File: config.mk
export PLATFORM = ihp-sg13g2
export DESIGN_NAME = cw_enc_stream
export DESIGN_NICKNAME = d
export VERILOG_FILES = /design/src/rtl/cw_enc_stream.sv
export SDC_FILE = /design/constraint.sdc
export NUM_CORES = 1
export LEC_CHECK = 0
export BUFFER_PORTS_ARGS = -buffer_cell sg13g2_buf_2
export CAP_MARGIN = 20
export CORE_MARGIN = 20
export CORE_UTILIZATION = 43
export CTS_CLUSTER_DIAMETER = 200
export DETAILED_ROUTE_END_ITERATION = 8
export SYNTH_ARGS = -nofsm -noshare
export SYNTH_HDL_FRONTEND = slang
export SYNTH_SLANG_ARGS = --single-unit
File: constraint.sdc
create_clock -name clk -period 3.55 [get_ports clk]
set_input_delay 0.1775 -clock clk [delete_from_list [all_inputs] [get_ports clk]]
set_output_delay 0.1775 -clock clk [all_outputs]
set_load 0.005 [all_outputs]
File: src/rtl/cw_enc_stream.sv
// Streaming front-end for a codeword encoder core: buffers message words,
// serialises them bit by bit to the core, and collects the returned
// codewords into a valid/ready output FIFO tagged with an end-of-message flag.
//
// state   | meaning
// IDLE    | waiting for start; core handshakes ignored
// RUN     | message in progress; codewords pushed to output FIFO
// DRAIN   | core finished; waiting for output FIFO to empty
module cw_enc_stream #(
  parameter int IN_W       = 8,
  parameter int IN_DEPTH   = 16,
  parameter int CW_W       = 11,
  parameter int OUT_DEPTH  = 4,
  parameter int CW_PER_MSG = 10,
  parameter int MSB_FIRST  = 1
) (
  input  logic                        clk,
  input  logic                        rst_b,
  input  logic                        start,
  input  logic [IN_W-1:0]             msg_byte,
  input  logic                        wr_en,
  output logic                        wr_full,
  output logic [$clog2(IN_DEPTH):0]   wr_count,
  output logic                        core_start,
  output logic                        core_bit,
  output logic                        core_empty,
  input  logic                        core_rd,
  input  logic [CW_W-1:0]             core_cw,
  input  logic                        core_rdy,
  input  logic                        core_done,
  output logic [CW_W-1:0]             cw_out,
  output logic                        cw_valid,
  input  logic                        cw_ready,
  output logic                        cw_last,
  output logic                        cw_done,
  output logic                        busy,
  output logic [1:0]                  err
);

  localparam int IAW = $clog2(IN_DEPTH);
  localparam int OAW = $clog2(OUT_DEPTH);
  localparam int BCW = $clog2(IN_W + 1);
  localparam int CCW = $clog2(CW_PER_MSG + 1) + 1;
  localparam logic [IAW:0] IN_FULL  = (IAW+1)'(IN_DEPTH);
  localparam logic [OAW:0] OUT_FULL = (OAW+1)'(OUT_DEPTH);
  localparam logic [CCW-1:0] CPM    = CCW'(CW_PER_MSG);

  typedef enum logic [1:0] {S_IDLE, S_RUN, S_DRAIN} state_t;

  state_t          state_q, state_d;
  logic [IN_W-1:0] in_mem [IN_DEPTH];
  logic [IAW-1:0]  in_wp_q, in_wp_d, in_rp_q, in_rp_d;
  logic [IAW:0]    in_cnt_q, in_cnt_d;
  logic [IN_W-1:0] sh_q, sh_d;
  logic [BCW-1:0]  bcnt_q, bcnt_d;
  logic [CW_W:0]   out_mem [OUT_DEPTH];
  logic [OAW-1:0]  out_wp_q, out_wp_d, out_rp_q, out_rp_d;
  logic [OAW:0]    out_cnt_q, out_cnt_d;
  logic [CCW-1:0]  cw_cnt_q, cw_cnt_d, cnt_inc;
  logic [1:0]      err_q, err_d;
  logic            core_start_q, core_start_d;
  logic            in_push, ser_empty, ser_adv, ser_load;
  logic            rdy_run, out_push, out_pop, push_last;
  logic [CW_W:0]   out_head;

  // Input FIFO and bit serialiser; loads only from words already stored.
  always_comb begin
    in_push   = wr_en && (in_cnt_q != IN_FULL);
    ser_empty = (bcnt_q == '0);
    ser_adv   = core_rd && !ser_empty;
    ser_load  = (in_cnt_q != '0) && (ser_empty || (ser_adv && bcnt_q == BCW'(1)));
    in_wp_d   = in_push  ? in_wp_q + 1'b1 : in_wp_q;
    in_rp_d   = ser_load ? in_rp_q + 1'b1 : in_rp_q;
    in_cnt_d  = in_cnt_q + {{IAW{1'b0}}, in_push} - {{IAW{1'b0}}, ser_load};
    sh_d      = sh_q;
    bcnt_d    = bcnt_q;
    if (ser_load) begin
      sh_d   = in_mem[in_rp_q];
      bcnt_d = BCW'(IN_W);
    end else if (ser_adv) begin
      sh_d   = (MSB_FIRST != 0) ? {sh_q[IN_W-2:0], 1'b0} : {1'b0, sh_q[IN_W-1:1]};
      bcnt_d = bcnt_q - 1'b1;
    end
  end

  // Sequencer FSM and output FIFO bookkeeping.
  always_comb begin
    state_d      = state_q;
    cw_cnt_d     = cw_cnt_q;
    err_d        = err_q;
    core_start_d = 1'b0;
    cw_done      = 1'b0;
    cnt_inc      = (cw_cnt_q == '1) ? cw_cnt_q : cw_cnt_q + 1'b1;
    out_pop      = (out_cnt_q != '0) && cw_ready;
    rdy_run      = (state_q == S_RUN) && core_rdy;
    out_push     = rdy_run && ((out_cnt_q != OUT_FULL) || out_pop);
    push_last    = (cnt_inc == CPM);
    if (rdy_run) begin
      cw_cnt_d = cnt_inc;
      if (!out_push) err_d[0] = 1'b1;
      if (cnt_inc > CPM) err_d[1] = 1'b1;
    end
    case (state_q)
      S_IDLE: if (start) begin
        state_d      = S_RUN;
        core_start_d = 1'b1;
        err_d        = 2'b00;
        cw_cnt_d     = '0;
      end
      S_RUN: if (core_done) begin
        state_d = S_DRAIN;
        if (cw_cnt_d != CPM) err_d[1] = 1'b1;
      end
      S_DRAIN: if (out_cnt_q == '0) begin
        state_d = S_IDLE;
        cw_done = 1'b1;
      end
      default: state_d = S_IDLE;
    endcase
    out_wp_d  = out_push ? out_wp_q + 1'b1 : out_wp_q;
    out_rp_d  = out_pop  ? out_rp_q + 1'b1 : out_rp_q;
    out_cnt_d = out_cnt_q + {{OAW{1'b0}}, out_push} - {{OAW{1'b0}}, out_pop};
  end

  // Output drive; data outputs forced low when nothing is held.
  always_comb begin
    out_head   = out_mem[out_rp_q];
    cw_valid   = (out_cnt_q != '0);
    cw_out     = cw_valid ? out_head[CW_W-1:0] : '0;
    cw_last    = cw_valid && out_head[CW_W];
    wr_full    = (in_cnt_q == IN_FULL);
    wr_count   = in_cnt_q;
    core_empty = ser_empty;
    core_bit   = ser_empty ? 1'b0 : ((MSB_FIRST != 0) ? sh_q[IN_W-1] : sh_q[0]);
    core_start = core_start_q;
    busy       = (state_q != S_IDLE);
    err        = err_q;
  end

  // FIFO storage; contents need no reset since the pointers define validity.
  always_ff @(posedge clk) begin
    if (in_push)  in_mem[in_wp_q]   <= msg_byte;
    if (out_push) out_mem[out_wp_q] <= {push_last, core_cw};
  end

  // State registers with synchronous active-low reset.
  always_ff @(posedge clk) begin
    if (!rst_b) begin
      state_q      <= S_IDLE;
      in_wp_q      <= '0;
      in_rp_q      <= '0;
      in_cnt_q     <= '0;
      sh_q         <= '0;
      bcnt_q       <= '0;
      out_wp_q     <= '0;
      out_rp_q     <= '0;
      out_cnt_q    <= '0;
      cw_cnt_q     <= '0;
      err_q        <= '0;
      core_start_q <= 1'b0;
    end else begin
      state_q      <= state_d;
      in_wp_q      <= in_wp_d;
      in_rp_q      <= in_rp_d;
      in_cnt_q     <= in_cnt_d;
      sh_q         <= sh_d;
      bcnt_q       <= bcnt_d;
      out_wp_q     <= out_wp_d;
      out_rp_q     <= out_rp_d;
      out_cnt_q    <= out_cnt_d;
      cw_cnt_q     <= cw_cnt_d;
      err_q        <= err_d;
      core_start_q <= core_start_d;
    end
  end

endmodule

Word-level counts from Yosys, hierarchy flattened
Memories as Yosys holds them, arrays and structs flattened. A register that Yosys moved wholly into a read port is not among the register bits.
Cells that the tools add are included.
{"block": "word_totals", "wordCells": 93, "ram_bits": 176, "regBits": 42, "n_memories": 2, "out_inout_bits": 26}
{"memory": "in_mem", "words": 16, "word_bits": 8, "read_ports": 1, "rd_clocked_by_memory_dff": 1, "write_ports": 1, "line": "51", "rtl": "logic [IN_W-1:0] in_mem [IN_DEPTH];"}
{"memory": "out_mem", "words": 4, "word_bits": 12, "read_ports": 1, "rd_clocked_by_memory_dff": 1, "write_ports": 1, "line": "56", "rtl": "logic [CW_W:0] out_mem [OUT_DEPTH];"}
{"block": "op_classes", "n_lt_le_gt_ge": 1, "reduce_logical": 21, "n_mux": 33, "n_bitwise": 1, "addsub": 10, "n_eq_ne": 12}
{"op": "5-bit two-way mux", "n": 4}
{"op": "4-bit two-way mux", "n": 4}
{"op": "8-bit two-way mux", "n": 2}
{"op": "2-bit two-way mux", "n": 7}
{"op": "1-bit two-way mux", "n": 13}
{"op": "11-bit two-way mux", "n": 1}
{"op": "5-bit equality test, second input constant", "n": 2}
{"op": "4-bit by 1-bit adder with 4-bit output, second input constant", "n": 2}
{"op": "1-bit logical AND", "n": 8}
{"op": "2-bit inequality test, second input constant", "n": 3}
{"op": "2-bit case mux with 3 select lines", "n": 1}
{"op": "5-bit by 1-bit adder with 5-bit output", "n": 1}
{"op": "5-bit by 1-bit adder with 5-bit output, second input constant", "n": 1}
{"op": "5-bit by 4-bit equality test with 1-bit output, second input constant", "n": 1}
{"op": "5-bit by 4-bit > comparator with 1-bit output, second input constant", "n": 1}
{"op": "5-bit by 4-bit inequality test with 1-bit output, second input constant", "n": 1}
{"op": "5-bit inequality test, second input constant", "n": 1}
{"op": "5-bit nonzero test", "n": 1}
{"op": "5-bit by 1-bit subtractor with 5-bit output", "n": 1}
{"op": "2-bit by 1-bit adder with 2-bit output, second input constant", "n": 2}
{"op": "4-bit by 1-bit equality test with 1-bit output, second input constant", "n": 1}
{"op": "4-bit zero test", "n": 1}
{"op": "2-bit nonzero test", "n": 2}
{"op": "4-bit by 1-bit subtractor with 4-bit output, second input constant", "n": 1}
{"op": "15 further kinds", "n": 16}

Longest topological paths before layout
Gate-level depths: netlist of run 1.
{"block": "logic_depth", "word_depth": 9, "ltp_mapped": 9, "depth_no_buf": 5}

Worst setup path before layout of run 1
OpenSTA, ideal clock, no wires.
{"block": "synth_path", "path_kind": "reg-to-reg", "startpoint": "register in_cnt_q[2], in the netlist wr_count[2]", "endpoint": "memory in_mem[6][7]", "arrival_ps": 1149, "setup_slack_ps": 2279, "path_stages_with_launch": 8, "path_cell_list": "dfrbpq_1 > buf_16 > or4_2 > o21ai_1 > nor3_2 > nand2b_1 > buf_8 > mux2_1"}
{"block": "synth_between", "elab_chain_cells": 4}
{"item": "start, declared", "line": "53", "rtl": "logic [IAW:0] in_cnt_q, in_cnt_d;"}
{"item": "start signal, assigned", "line": "165", "rtl": "in_cnt_q <= in_cnt_d;"}
{"item": "5-bit inequality test", "line": "68", "rtl": "in_push = wr_en && (in_cnt_q != IN_FULL);"}
{"item": "1-bit logical AND", "line": "68"}
{"item": "1-bit two-way mux", "line": "142", "rtl": "if (in_push) in_mem[in_wp_q] <= msg_byte;"}
{"item": "1-bit two-way mux (implied by the code)", "line": "142"}
{"item": "end, declared", "line": "51"}
No other way between the ends.

Worst setup path after layout of run 1
{"block": "layout_path", "startpoint": "register state_q[0]", "endpoint": "memory out_mem[3][10] in the netlist's numbering"}
{"block": "layout_between", "elab_chain_cells": 5}
{"item": "start, declared", "line": "50", "rtl": "state_t state_q, state_d;"}
{"item": "start signal, assigned", "line": "162", "rtl": "state_q <= state_d;"}
{"item": "2-bit by 1-bit equality test with 1-bit output", "line": "95", "rtl": "rdy_run = (state_q == S_RUN) && core_rdy;"}
{"item": "1-bit logical AND", "line": "95"}
{"item": "1-bit logical AND", "line": "96", "rtl": "out_push = rdy_run && ((out_cnt_q != OUT_FULL) || out_pop);"}
{"item": "1-bit two-way mux", "line": "143", "rtl": "if (out_push) out_mem[out_wp_q] <= {push_last, core_cw};"}
{"item": "1-bit two-way mux (implied by the code)", "line": "143"}
{"item": "end, declared", "line": "56"}
No other way between the ends.

==> key figures, run 1 <==
Worst hold path
  • Hold Crit Start: start
  • Hold endpoint: core_start
  • Hold Path Stages: 3
  • Hold Crit Class: primary input to register

Logic synthesis
  • Synth Register Bits: 224
  • Gate Count Post-Synth: 804
  • Most common library cells after synthesis: dfrbpq_1 (224), mux2_1 (183), mux4_1 (44)
  • Mapped Area: 19600 sq um
  • Compound-Gate Fraction of Synth Area: 3.63%
  • Sequential element share of the synthesized area: 56.1%
  • Most used DFF post-synth: dfrbpq_1
  • Syn avg cell area: 24.3 sq um
  • Simple-gate portion of the synthesized area: 7.64%
  • Largest cells by area after synthesis: dfrbpq_1 (56%), mux2_1 (17%), mux4_1 (8.6%)
  • Area leader, netlist: dfrbpq_1
  • Post-synthesis cell type count: 39
  • Mux cell area share after synthesis: 25.7%
  • Yosys top cell area share: 56.1%
  • Most numerous cell in the Yosys netlist: dfrbpq_1
  • Largest family of logic cells by synthesized area: multiplexers
  • XOR/XNOR share of the synthesized area: 1.11%
  • Yosys Warn Count: 1

Power
  • Maximum VDD drop: 2.49 mV
  • Net switching power: 1.21 mW
  • P_int: 5.57 mW
  • Switching share of power: 17.9%
  • Total power: 6.78 mW
  • Clock power share: 28.6%
  • Leak: 1500 nW
  • PD cells: 304 nW/um^2
  • Comb power frac: 12.7%
  • Seq pwr share: 58.7%

Timing
  • Final Hold Vio Count: 0
  • Period utilization: 48.2%
  • Worst hold slack: 0.0701 ns
  • Max-fanout violation count: 0
  • Max Transition Viols Final: 0
  • Max Freq: 0.584 GHz
  • Fin Clk Skew: 0.00763 ns
  • Minimum clock period: 1.71 ns
  • RSZ-0062 raised after global routing: false
  • Setup total negative slack: 0 ns
  • Setup WS post-layout: 1.84 ns
  • Slew margin rel.: 67.2%
  • Final setup violation count: 0
  • Worst Tran Pin Value: 0.821 ns

Floorplanning
  • Die H: 253 um
  • CORE AREA: 44200 sq um
  • Die W: 253 um
  • Starting Density: 44.2%
  • Die footprint: 64100 sq um
  • Row count: 55
  • TAP cells: 0
  • I/O pin total: 53

Global routing
  • Initial antenna violation count: 0
  • First-pass GRT wire length: 47200 um
  • Largest net degree at the start of global routing: 9
  • Vias in the first global route: 6889
  • All-layer global routing usage: 6.22%
  • Grt ovf: 0

Setup path
  • Worst setup SP type: register
  • Buf/Inv on CP: 1
  • CP max FO: 8
  • Worst path required time: 3.73 ns
  • FF-to-FF Start: state_q[0]
  • CP Cell Sequence: nand3b_1, a21oi_2, nand3_1, buf_1, mux2_1
  • FF-to-FF End: out_mem[3][10]
  • Arr. time, crit path: 1.89 ns
  • FF-to-FF setup slack: 1.84 ns
  • Max incr delay on CP: 0.43 ns
  • WS Path Type: register to register
  • Worst R2R Path Depth: 5
  • Critical Path Sink Type: register
  • Slowest library cell on the worst path: nand3_1
  • Cell family with most CP delay: simple AND/OR/NAND/NOR gates

Route
  • Drt pass-1 iters: 4
  • WL final: 30400 um
  • Residual DRC: 0
  • Highest routed layer: Metal4
  • Routed vias: 6286
  • First DRT Iteration DRCs: 202
  • DR vias/cell: 5.86
  • Metal4 routed WL: 424 um
  • DRT antenna net count: 0
  • Metal2 WL: 16300 um
  • Metal3 wire len: 13700 um
  • Wire length per cell: 28.3 um

Clocking
  • Hold Buf Count CTS: 0
  • Post-CTS setup buffer count: 0
  • Clk root buf: buf_8
  • Clk slew on worst S/H paths: 0.03 ns
  • CTS tree: built
  • Maximum buffer depth of the clock tree: 3
  • CTS Buf Count: 33
  • Worst-Skew Late Latency: 0.30 ns
  • H-Tree Depth: 2
  • Post-CTS Resized: 0
  • CTS sink count: 224

Final layout
  • Antenna diode count: 0
  • FF/Latch Area: 11000 sq um
  • Share of layout cells above drive strength 1: 8.85%
  • Fillers: 2363
  • Final core occ: 50.5%
  • Area growth from synthesis to layout: 14.2%
  • Multi-input gate area: 7440 sq um
  • Total Nets Final: 1102

Placed design
  • HPWL Detailed: 22200 um
  • Input/output buffers: 52
  • Final GP Congestion: 0.523
  • Place WS: 1.83 ns

Status
  • Run status: completed

Run
  • Max-Cap Viols: 0
==> layer usage <==
metal | global-route usage (%) | up-vias
Metal5 | 0 | -
Metal4 | 0 | 0
Metal3 | 10.2 | 40
Metal2 | 15.2 | 2845
Metal1 | - | 3401
==> power groups by stage <==
| stage | clock, mW | sequential (mW) | combinational [mW] |
|---|---|---|---|
| after floorplan | 0 | 3.94 | 0.763 |
| after global placement | 0 | 4.01 | 0.853 |
| after CTS | 1.97 | 3.98 | 0.864 |
| after detailed placement | 0 | 4.01 | 0.855 |
| after global routing | 2.05 | 4.01 | 0.944 |
| final | 1.94 | 3.98 | 0.860 |
==> worst max-delay path by stage <==
stage | cells past startpoint | endpoint | start
floorplan | 7 | in_mem[6][7] | wr_count[2]
global route | 5 | out_mem[3][2] | state_q[0]
detailed placement | 5 | out_mem[3][2] | state_q[0]
global placement | 7 | sh_q[5] | register
CTS | 4 | cw_out[6] | register
finish | 5 | out_mem[3][10] | state_q[0]
==> through the flow <==
stage,instances,area (sq um)
floorplan,1027,21200
global placement,1040,20900
detailed placement,1040,20900
CTS,1073,22300
global route,1073,22300
finish,1073,22300
==> cell usage in the layout, fill, tap and decap left out, drive strengths merged <==
cell / count
a221oi: 9
inv: 13
tiehi: 224
or4: 2
and2: 20
nor4: 4
or2: 3
or3: 2
mux4: 44
mux2: 184
and3: 1
and4: 5
xor2: 10
nand2b: 8
nor2: 35
dfrbpq: 224
a21oi: 35
nand2: 27
o21ai: 24
xnor2: 5
nor3: 14
nor2b: 23
nand3: 8
buf: 134
a22oi: 3
nand4: 6
nand3b: 6
==> worst reg2reg max path, delay by kind of cell, from the launching register on <==
family / cells / stage delay (ns)
compound gates: 1 / 0.20
flops: 1 / 0.23
simple gates: 2 / 0.69
buf+inv: 1 / 0.29
mux: 1 / 0.18
==> final cells by class <==
class	instances	area share (%)
multi-input cells	478	33.3
repair buffers	101	3.71
clock buffers	33	6.22
tie cells	224	7.28
flip-flops and latches	224	49.2
inverters	13	0.317
==> flip-flops by register name, summed over array words and instances, names as in the netlist, named ones only <==
name / count
bcnt_q: 4
core_start: 1
cw_cnt_q: 5
err: 2
in_mem: 128
in_rp_q: 4
in_wp_q: 4
out_cnt_q: 3
out_mem: 48
out_rp_q: 2
out_wp_q: 2
sh_q: 8
state_q: 2
wr_count: 5
==> cell families (layout without fill, tap and decap cells) <==
logic type,count (synthesis),in the layout
AOI/OAI and AO/OA,71,71
xor gates and xnor gates,15,15
buffers and inverters,101,147
DFF,224,224
muxes,228,228
other,1,224
and+or+nand+nor,164,164
Power figures use the tool's default switching activity.
==> inputs of run 2 (changes only) <==
==> constraint.sdc (replaced) <==
create_clock -name clk -period 1.4 [get_ports clk]
set_input_delay 0.07 -clock clk [delete_from_list [all_inputs] [get_ports clk]]
set_output_delay 0.07 -clock clk [all_outputs]
set_load 0.005 [all_outputs]
==> run 2 against run 1 <==
  * Total power grew to 2.6 times the previous value
  * Cell count grew 6.2%
  * Largest cell class unchanged
  * First-iteration DRC count grew 20%
  * Combinational power grew to 2.8 times the previous value
  * Cell area grew 4.3%
==> key figures, run 2 (synthesis results as in run 1) <==
Clocking
  • Clk slew on worst S/H paths: 0.03 ns
  • Clk root buf: buf_8
  • CTS tree: built
  • Maximum buffer depth of the clock tree: 3
  • CTS sink count: 224
  • Worst-Skew Late Latency: 0.30 ns
  • CTS Buf Count: 33
  • H-Tree Depth: 2

Placed design
  • Place WS: -0.103 ns
  • Placed cell areas: 21500 sq um
  • Final GP Congestion: 0.522
  • Input/output buffers: 52
  • HPWL Detailed: 22900 um

Setup path
  • Worst setup SP type: register
  • WS Path Type: register to register
  • Worst setup startpoint: wr_count[0]
  • FF-to-FF End: in_mem[7][6]
  • Setup crit end: in_mem[7][6]
  • CP max FO: 8
  • Worst path required time: 1.58 ns
  • Arr. time, crit path: 1.48 ns
  • Critical Path Sink Type: register
  • Worst R2R Path Depth: 7
  • FF-to-FF setup slack: 0.10 ns
  • FF-to-FF Start: wr_count[0]

Timing
  • Max-fanout violation count: 0
  • Final Hold Vio Count: 0
  • Fin Clk Skew: 0.00412 ns
  • Final setup violation count: 0
  • Slew margin rel.: 80.5%
  • Worst Tran Pin Value: 0.489 ns
  • Max Transition Viols Final: 0
  • Max Freq: 0.772 GHz
  • Minimum clock period: 1.30 ns
  • Setup total negative slack: 0 ns
  • Period utilization: 92.6%
  • Setup WS post-layout: 0.104 ns
  • Worst hold slack: 0.0227 ns

Global routing
  • Initial antenna violation count: 0
  • Grt ovf: 0
  • Largest net degree at the start of global routing: 9
  • All-layer global routing usage: 6.50%
  • Vias in the first global route: 7168
  • First-pass GRT wire length: 49400 um

Floorplanning
  • Row count: 55
  • I/O pin total: 53
  • Die W: 253 um
  • TAP cells: 0
  • Die footprint: 64100 sq um
  • Starting Density: 44.2%
  • CORE AREA: 44200 sq um
  • Die H: 253 um

Route
  • Drt pass-1 iters: 4
  • Routed vias: 6473
  • DR vias/cell: 5.68
  • WL final: 31200 um
  • DRT antenna net count: 0
  • Residual DRC: 0
  • First DRT Iteration DRCs: 243
  • Wire length per cell: 27.4 um

Final layout
  • Antenna diode count: 0
  • Area growth from synthesis to layout: 19.1%
  • Post-route cell area: 23300 sq um
  • Final core occ: 52.7%
  • Fillers: 2338
  • FF/Latch Area: 11000 sq um
  • Largest register by flop count: in_mem
  • Multi-input gate area: 7460 sq um
  • Regs by FF count: in_mem (128), out_mem (48), sh_q (8)
  • Largest register FFs: 128
  • Most frequent cells in the layout: dfrbpq_1 (224), tiehi (224), mux2_1 (183), buf_2 (73), buf_1 (58)
  • Share of layout cells above drive strength 1: 12.2%
  • Total Nets Final: 1168

Worst hold path
  • Hold Crit Class: primary input to register
  • Hold Path Stages: 2

Power
  • Maximum VDD drop: 7.24 mV
  • PD cells: 747 nW/um^2
  • Leak: 1460 nW

Run
  • Max-Cap Viols: 0

Status
  • Run status: completed
## run 2: cell types whose count changed in the layout (fill, tap and decap cells not counted)
| cell | before | now |
|---|---|---|
| buf_2 | 52 | 73 |
| dlygate4sd3_1 | 0 | 18 |
| buf_8 | 5 | 18 |
| buf_1 | 49 | 58 |
| buf_4 | 0 | 5 |
| and4_1 | 4 | 2 |
| and4_2 | 1 | 3 |
| nand2_1 | 27 | 26 |
| nand2_2 | 0 | 1 |
| nor3_1 | 12 | 11 |
| nor3_2 | 2 | 3 |
| nor4_1 | 4 | 3 |
| nor4_2 | 0 | 1 |
## run 2: cell type report
| cell class | count | share of cell area [%] |
|---|---|---|
| Tie cell | 224 | 6.98 |
| Timing Repair Buffer | 167 | 7.55 |
| Inverter | 13 | 0.304 |
| Sequential cell | 224 | 47.1 |
| Clock buffer | 33 | 5.96 |
| Multi-Input combinational cell | 478 | 32.1 |
## run 2: how the worst min path moves through the flow
stage | from | endpoint
global route | msg_byte[2] | in_mem[4][2]
detailed placement | start | core_start
finish | msg_byte[4] | in_mem[10][4]
floorplan | start | core_start
CTS | msg_byte[0] | in_mem[4][0]
global placement | start | core_start
## run 2: what timing repair did
action                                  4_1_cts  5_1_grt
endpoints found under the hold margin        53        1
setup buffers                                 2        1
endpoints found under the setup margin       36       51
gates resized for setup                       5        5
pin swaps                                     1        1
hold buffers                                 17        1
## run 2: per-stage QoR
step	instances	total power, mW
2_1_floorplan	1027	11.9
4_1_cts	1138	17.5
3_5_place_dp	1086	12.5
3_3_place_gp	1086	12.5
6_report	1139	17.4
5_1_grt	1139	18.0
## run 2: where the power goes
part / switching (mW) / internal, mW
clock network: 1.77 / 3.15
logic: 1.07 / 1.38
registers: 0.294 / 9.73
## run 2: critical path, stage by stage (launching register included)
cell      delay, ns
dfrbpq_1       0.18
buf_1          0.15
nor4_2         0.07
a21oi_2        0.16
nand4_1        0.18
nor2_1         0.09
buf_4          0.16
mux2_1         0.18
## run 2: per-layer routing
| layer | vias up | GRT usage, % | wire length (um) |
|---|---|---|---|
| Metal4 | 0 | 0 | 170 |
| Metal2 | 2893 | 16.0 | 17200 |
| Metal1 | 3532 | - | - |
| Metal3 | 48 | 10.6 | 13900 |
| Metal5 | - | 0 | 0 |
==> inputs of run 3 (changes only) <==
--- a/config.mk
+++ b/config.mk
@@ -7,6 +7,7 @@
 export LEC_CHECK = 0
 export BUFFER_PORTS_ARGS = -buffer_cell sg13g2_buf_2
 export CAP_MARGIN = 20
+export CORE_ASPECT_RATIO = 2
 export CORE_MARGIN = 20
 export CORE_UTILIZATION = 43
 export CTS_CLUSTER_DIAMETER = 200
==> run 3 against run 2 <==
  * Wire length increased by 3.7%
  * Sequential power about the same
  * Setup slack got worse by 0.0095 ns
  * Via count increased by 0.85%
  * Cell area decreased by 0.41%
  * Combinational power about the same
  * Core utilization decreased by 0.99 points
  * Critical path depth unchanged
  * Critical path type unchanged
  * Largest power group unchanged
  * Highest routed layer unchanged
==> key figures, run 3 (synthesis results as in run 1) <==
Power
  • Maximum VDD drop: 9.59 mV
  • Comb power frac: 13.9%
  • Net switching power: 3.25 mW
  • Seq pwr share: 56.4%
  • Switching share of power: 18.3%
  • Clock power share: 29.7%
  • P_int: 14.5 mW
  • PD cells: 767 nW/um^2
  • Leak: 1510 nW

Final layout
  • Regs by FF count: in_mem (128), out_mem (48), sh_q (8)
  • Share of layout cells above drive strength 1: 12.4%
  • Commonest non-fill, non-tap cell in the layout: tiehi
  • Total Nets Final: 1155
  • Largest register FFs: 128
  • Fillers: 2383
  • Most frequent cells in the layout: tiehi (224), dfrbpq_1 (223), mux2_1 (183), buf_2 (69), buf_1 (60)
  • Final core occ: 51.7%
  • Area growth from synthesis to layout: 18.6%
  • Largest register by flop count: in_mem
  • Antenna diode count: 0
  • Post-route cell area: 23200 sq um

Clocking
  • H-Tree Depth: 2
  • CTS Buf Count: 33
  • Worst-Skew Late Latency: 0.25 ns
  • CTS tree: built
  • Clk slew on worst S/H paths: 0.02 ns
  • Clk root buf: buf_16
  • CTS sink count: 224
  • Maximum buffer depth of the clock tree: 3

Global routing
  • Vias in the first global route: 6917
  • First-pass GRT wire length: 49700 um
  • Largest net degree at the start of global routing: 9
  • Initial antenna violation count: 0
  • Grt ovf: 0
  • All-layer global routing usage: 6.68%

Setup path
  • WS Path Type: register to register
  • Arr. time, crit path: 1.43 ns
  • Worst setup SP type: register
  • Critical Path Sink Type: register
  • CP max FO: 8
  • Max incr delay on CP: 0.18 ns
  • Worst path required time: 1.53 ns
  • Buf/Inv on CP: 2
  • Cell family with most CP delay: simple AND/OR/NAND/NOR gates
  • Slowest library cell on the worst path: dfrbpq_1
  • CP Cell Sequence: buf_1, nor4_2, a21oi_2, nand4_1, nor2_1, buf_4, mux2_1

Timing
  • Worst Tran Pin Value: 0.440 ns
  • Final Hold Vio Count: 0
  • Minimum clock period: 1.31 ns
  • Max Transition Viols Final: 0
  • Fin Clk Skew: 0.00527 ns
  • Final setup violation count: 0
  • Max-fanout violation count: 0
  • Period utilization: 93.2%
  • Setup WS post-layout: 0.0946 ns
  • Slew margin rel.: 82.5%
  • Max Freq: 0.766 GHz

Route
  • Routed vias: 6528
  • First DRT Iteration DRCs: 280
  • Drt pass-1 iters: 4
  • DRT antenna net count: 0
  • Residual DRC: 0
  • DR vias/cell: 5.80
  • WL final: 32400 um
  • Wire length per cell: 28.8 um

Worst hold path
  • Hold Crit Class: primary input to register

Placed design
  • Input/output buffers: 52
  • Final GP Congestion: 0.494
  • Place WS: -0.0602 ns
  • HPWL Detailed: 25000 um
  • Placed cell areas: 21600 sq um

Floorplanning
  • I/O pin total: 53
  • CORE AREA: 44900 sq um
  • Die W: 191 um
  • Starting Density: 43.6%
  • Row count: 79
  • Die H: 342 um
  • Die footprint: 65200 sq um
  • TAP cells: 0

Run
  • Max-Cap Viols: 0

Status
  • Run status: completed
## run 3: cell types whose count changed in the layout (fill, tap and decap cells not counted), sizes merged
| cell | previous run | this run |
|---|---|---|
| dlygate4sd3 | 18 | 1 |
| buf | 182 | 186 |
## run 3: cell type report
class | instances | area [sq um] | area share (%)
flip-flops and latches | 224 | 11000 | 47.3
multi-input cells | 478 | 7460 | 32.2
tie cells | 224 | 1630 | 7.01
repair buffers | 154 | 1550 | 6.70
clock buffers | 33 | 1500 | 6.46
inverters | 13 | 70.8 | 0.305
## run 3: repair_timing
item	in CTS	in global routing
hold endpoints to repair	2	0
hold buffers	1	0
setup buffers	0	5
endpoints found under the setup margin	23	54
pin swaps	0	4
gates resized for setup	3	7
## run 3: path summary, 6_finish.rpt
| path | startpoint | slack [ns] | endpoint | cells after the start |
|---|---|---|---|---|
| setup / recovery | wr_count[1] | 0.09 | in_mem[7][2] | 7 |
| hold / removal | core_cw[8] | 0.03 | out_mem[3][8] | 2 |
| setup reg to reg | wr_count[1] | 0.09 | in_mem[7][2] | 7 |
| hold reg to reg | out_mem[3][11] | 0.29 | out_mem[3][11] | 2 |
## run 3: metrics by stage
| stage | power (mW) | cells | hold WS, ns | TNS, ns |
|---|---|---|---|---|
| 3_5_place_dp | 12.5 | 1087 | 0.275 | -0.461 |
| 6_report | 17.8 | 1126 | 0.0341 | 0 |
| 2_1_floorplan | 11.9 | 1027 | 0.175 | 0 |
| 4_1_cts | 17.8 | 1121 | 0.00624 | 0 |
| 5_1_grt | 18.3 | 1126 | 0.00232 | -0.00642 |
| 3_3_place_gp | 12.5 | 1087 | 0.266 | -0.281 |
## run 3: power groups by stage
stage               Combinational (mW)  Clock [mW]  Sequential, mW
finish                            2.47        5.28            10.0
global route                      2.71        5.55            10.1
CTS                               2.48        5.33            10.0
detailed placement                2.44           0            10.1
global placement                  2.43           0            10.1
floorplan                         1.93           0            9.99
## run 3: metal layers
metal | track usage [%] | up-vias | wire length (um) | part of all wire, %
Metal5 | 0 | - | 0 | 0
Metal4 | 0 | 0 | 308 | 0.95
Metal3 | 8.54 | 50 | 11800 | 37
Metal2 | 19.4 | 2958 | 20300 | 63
Metal1 | - | 3520 | - | -
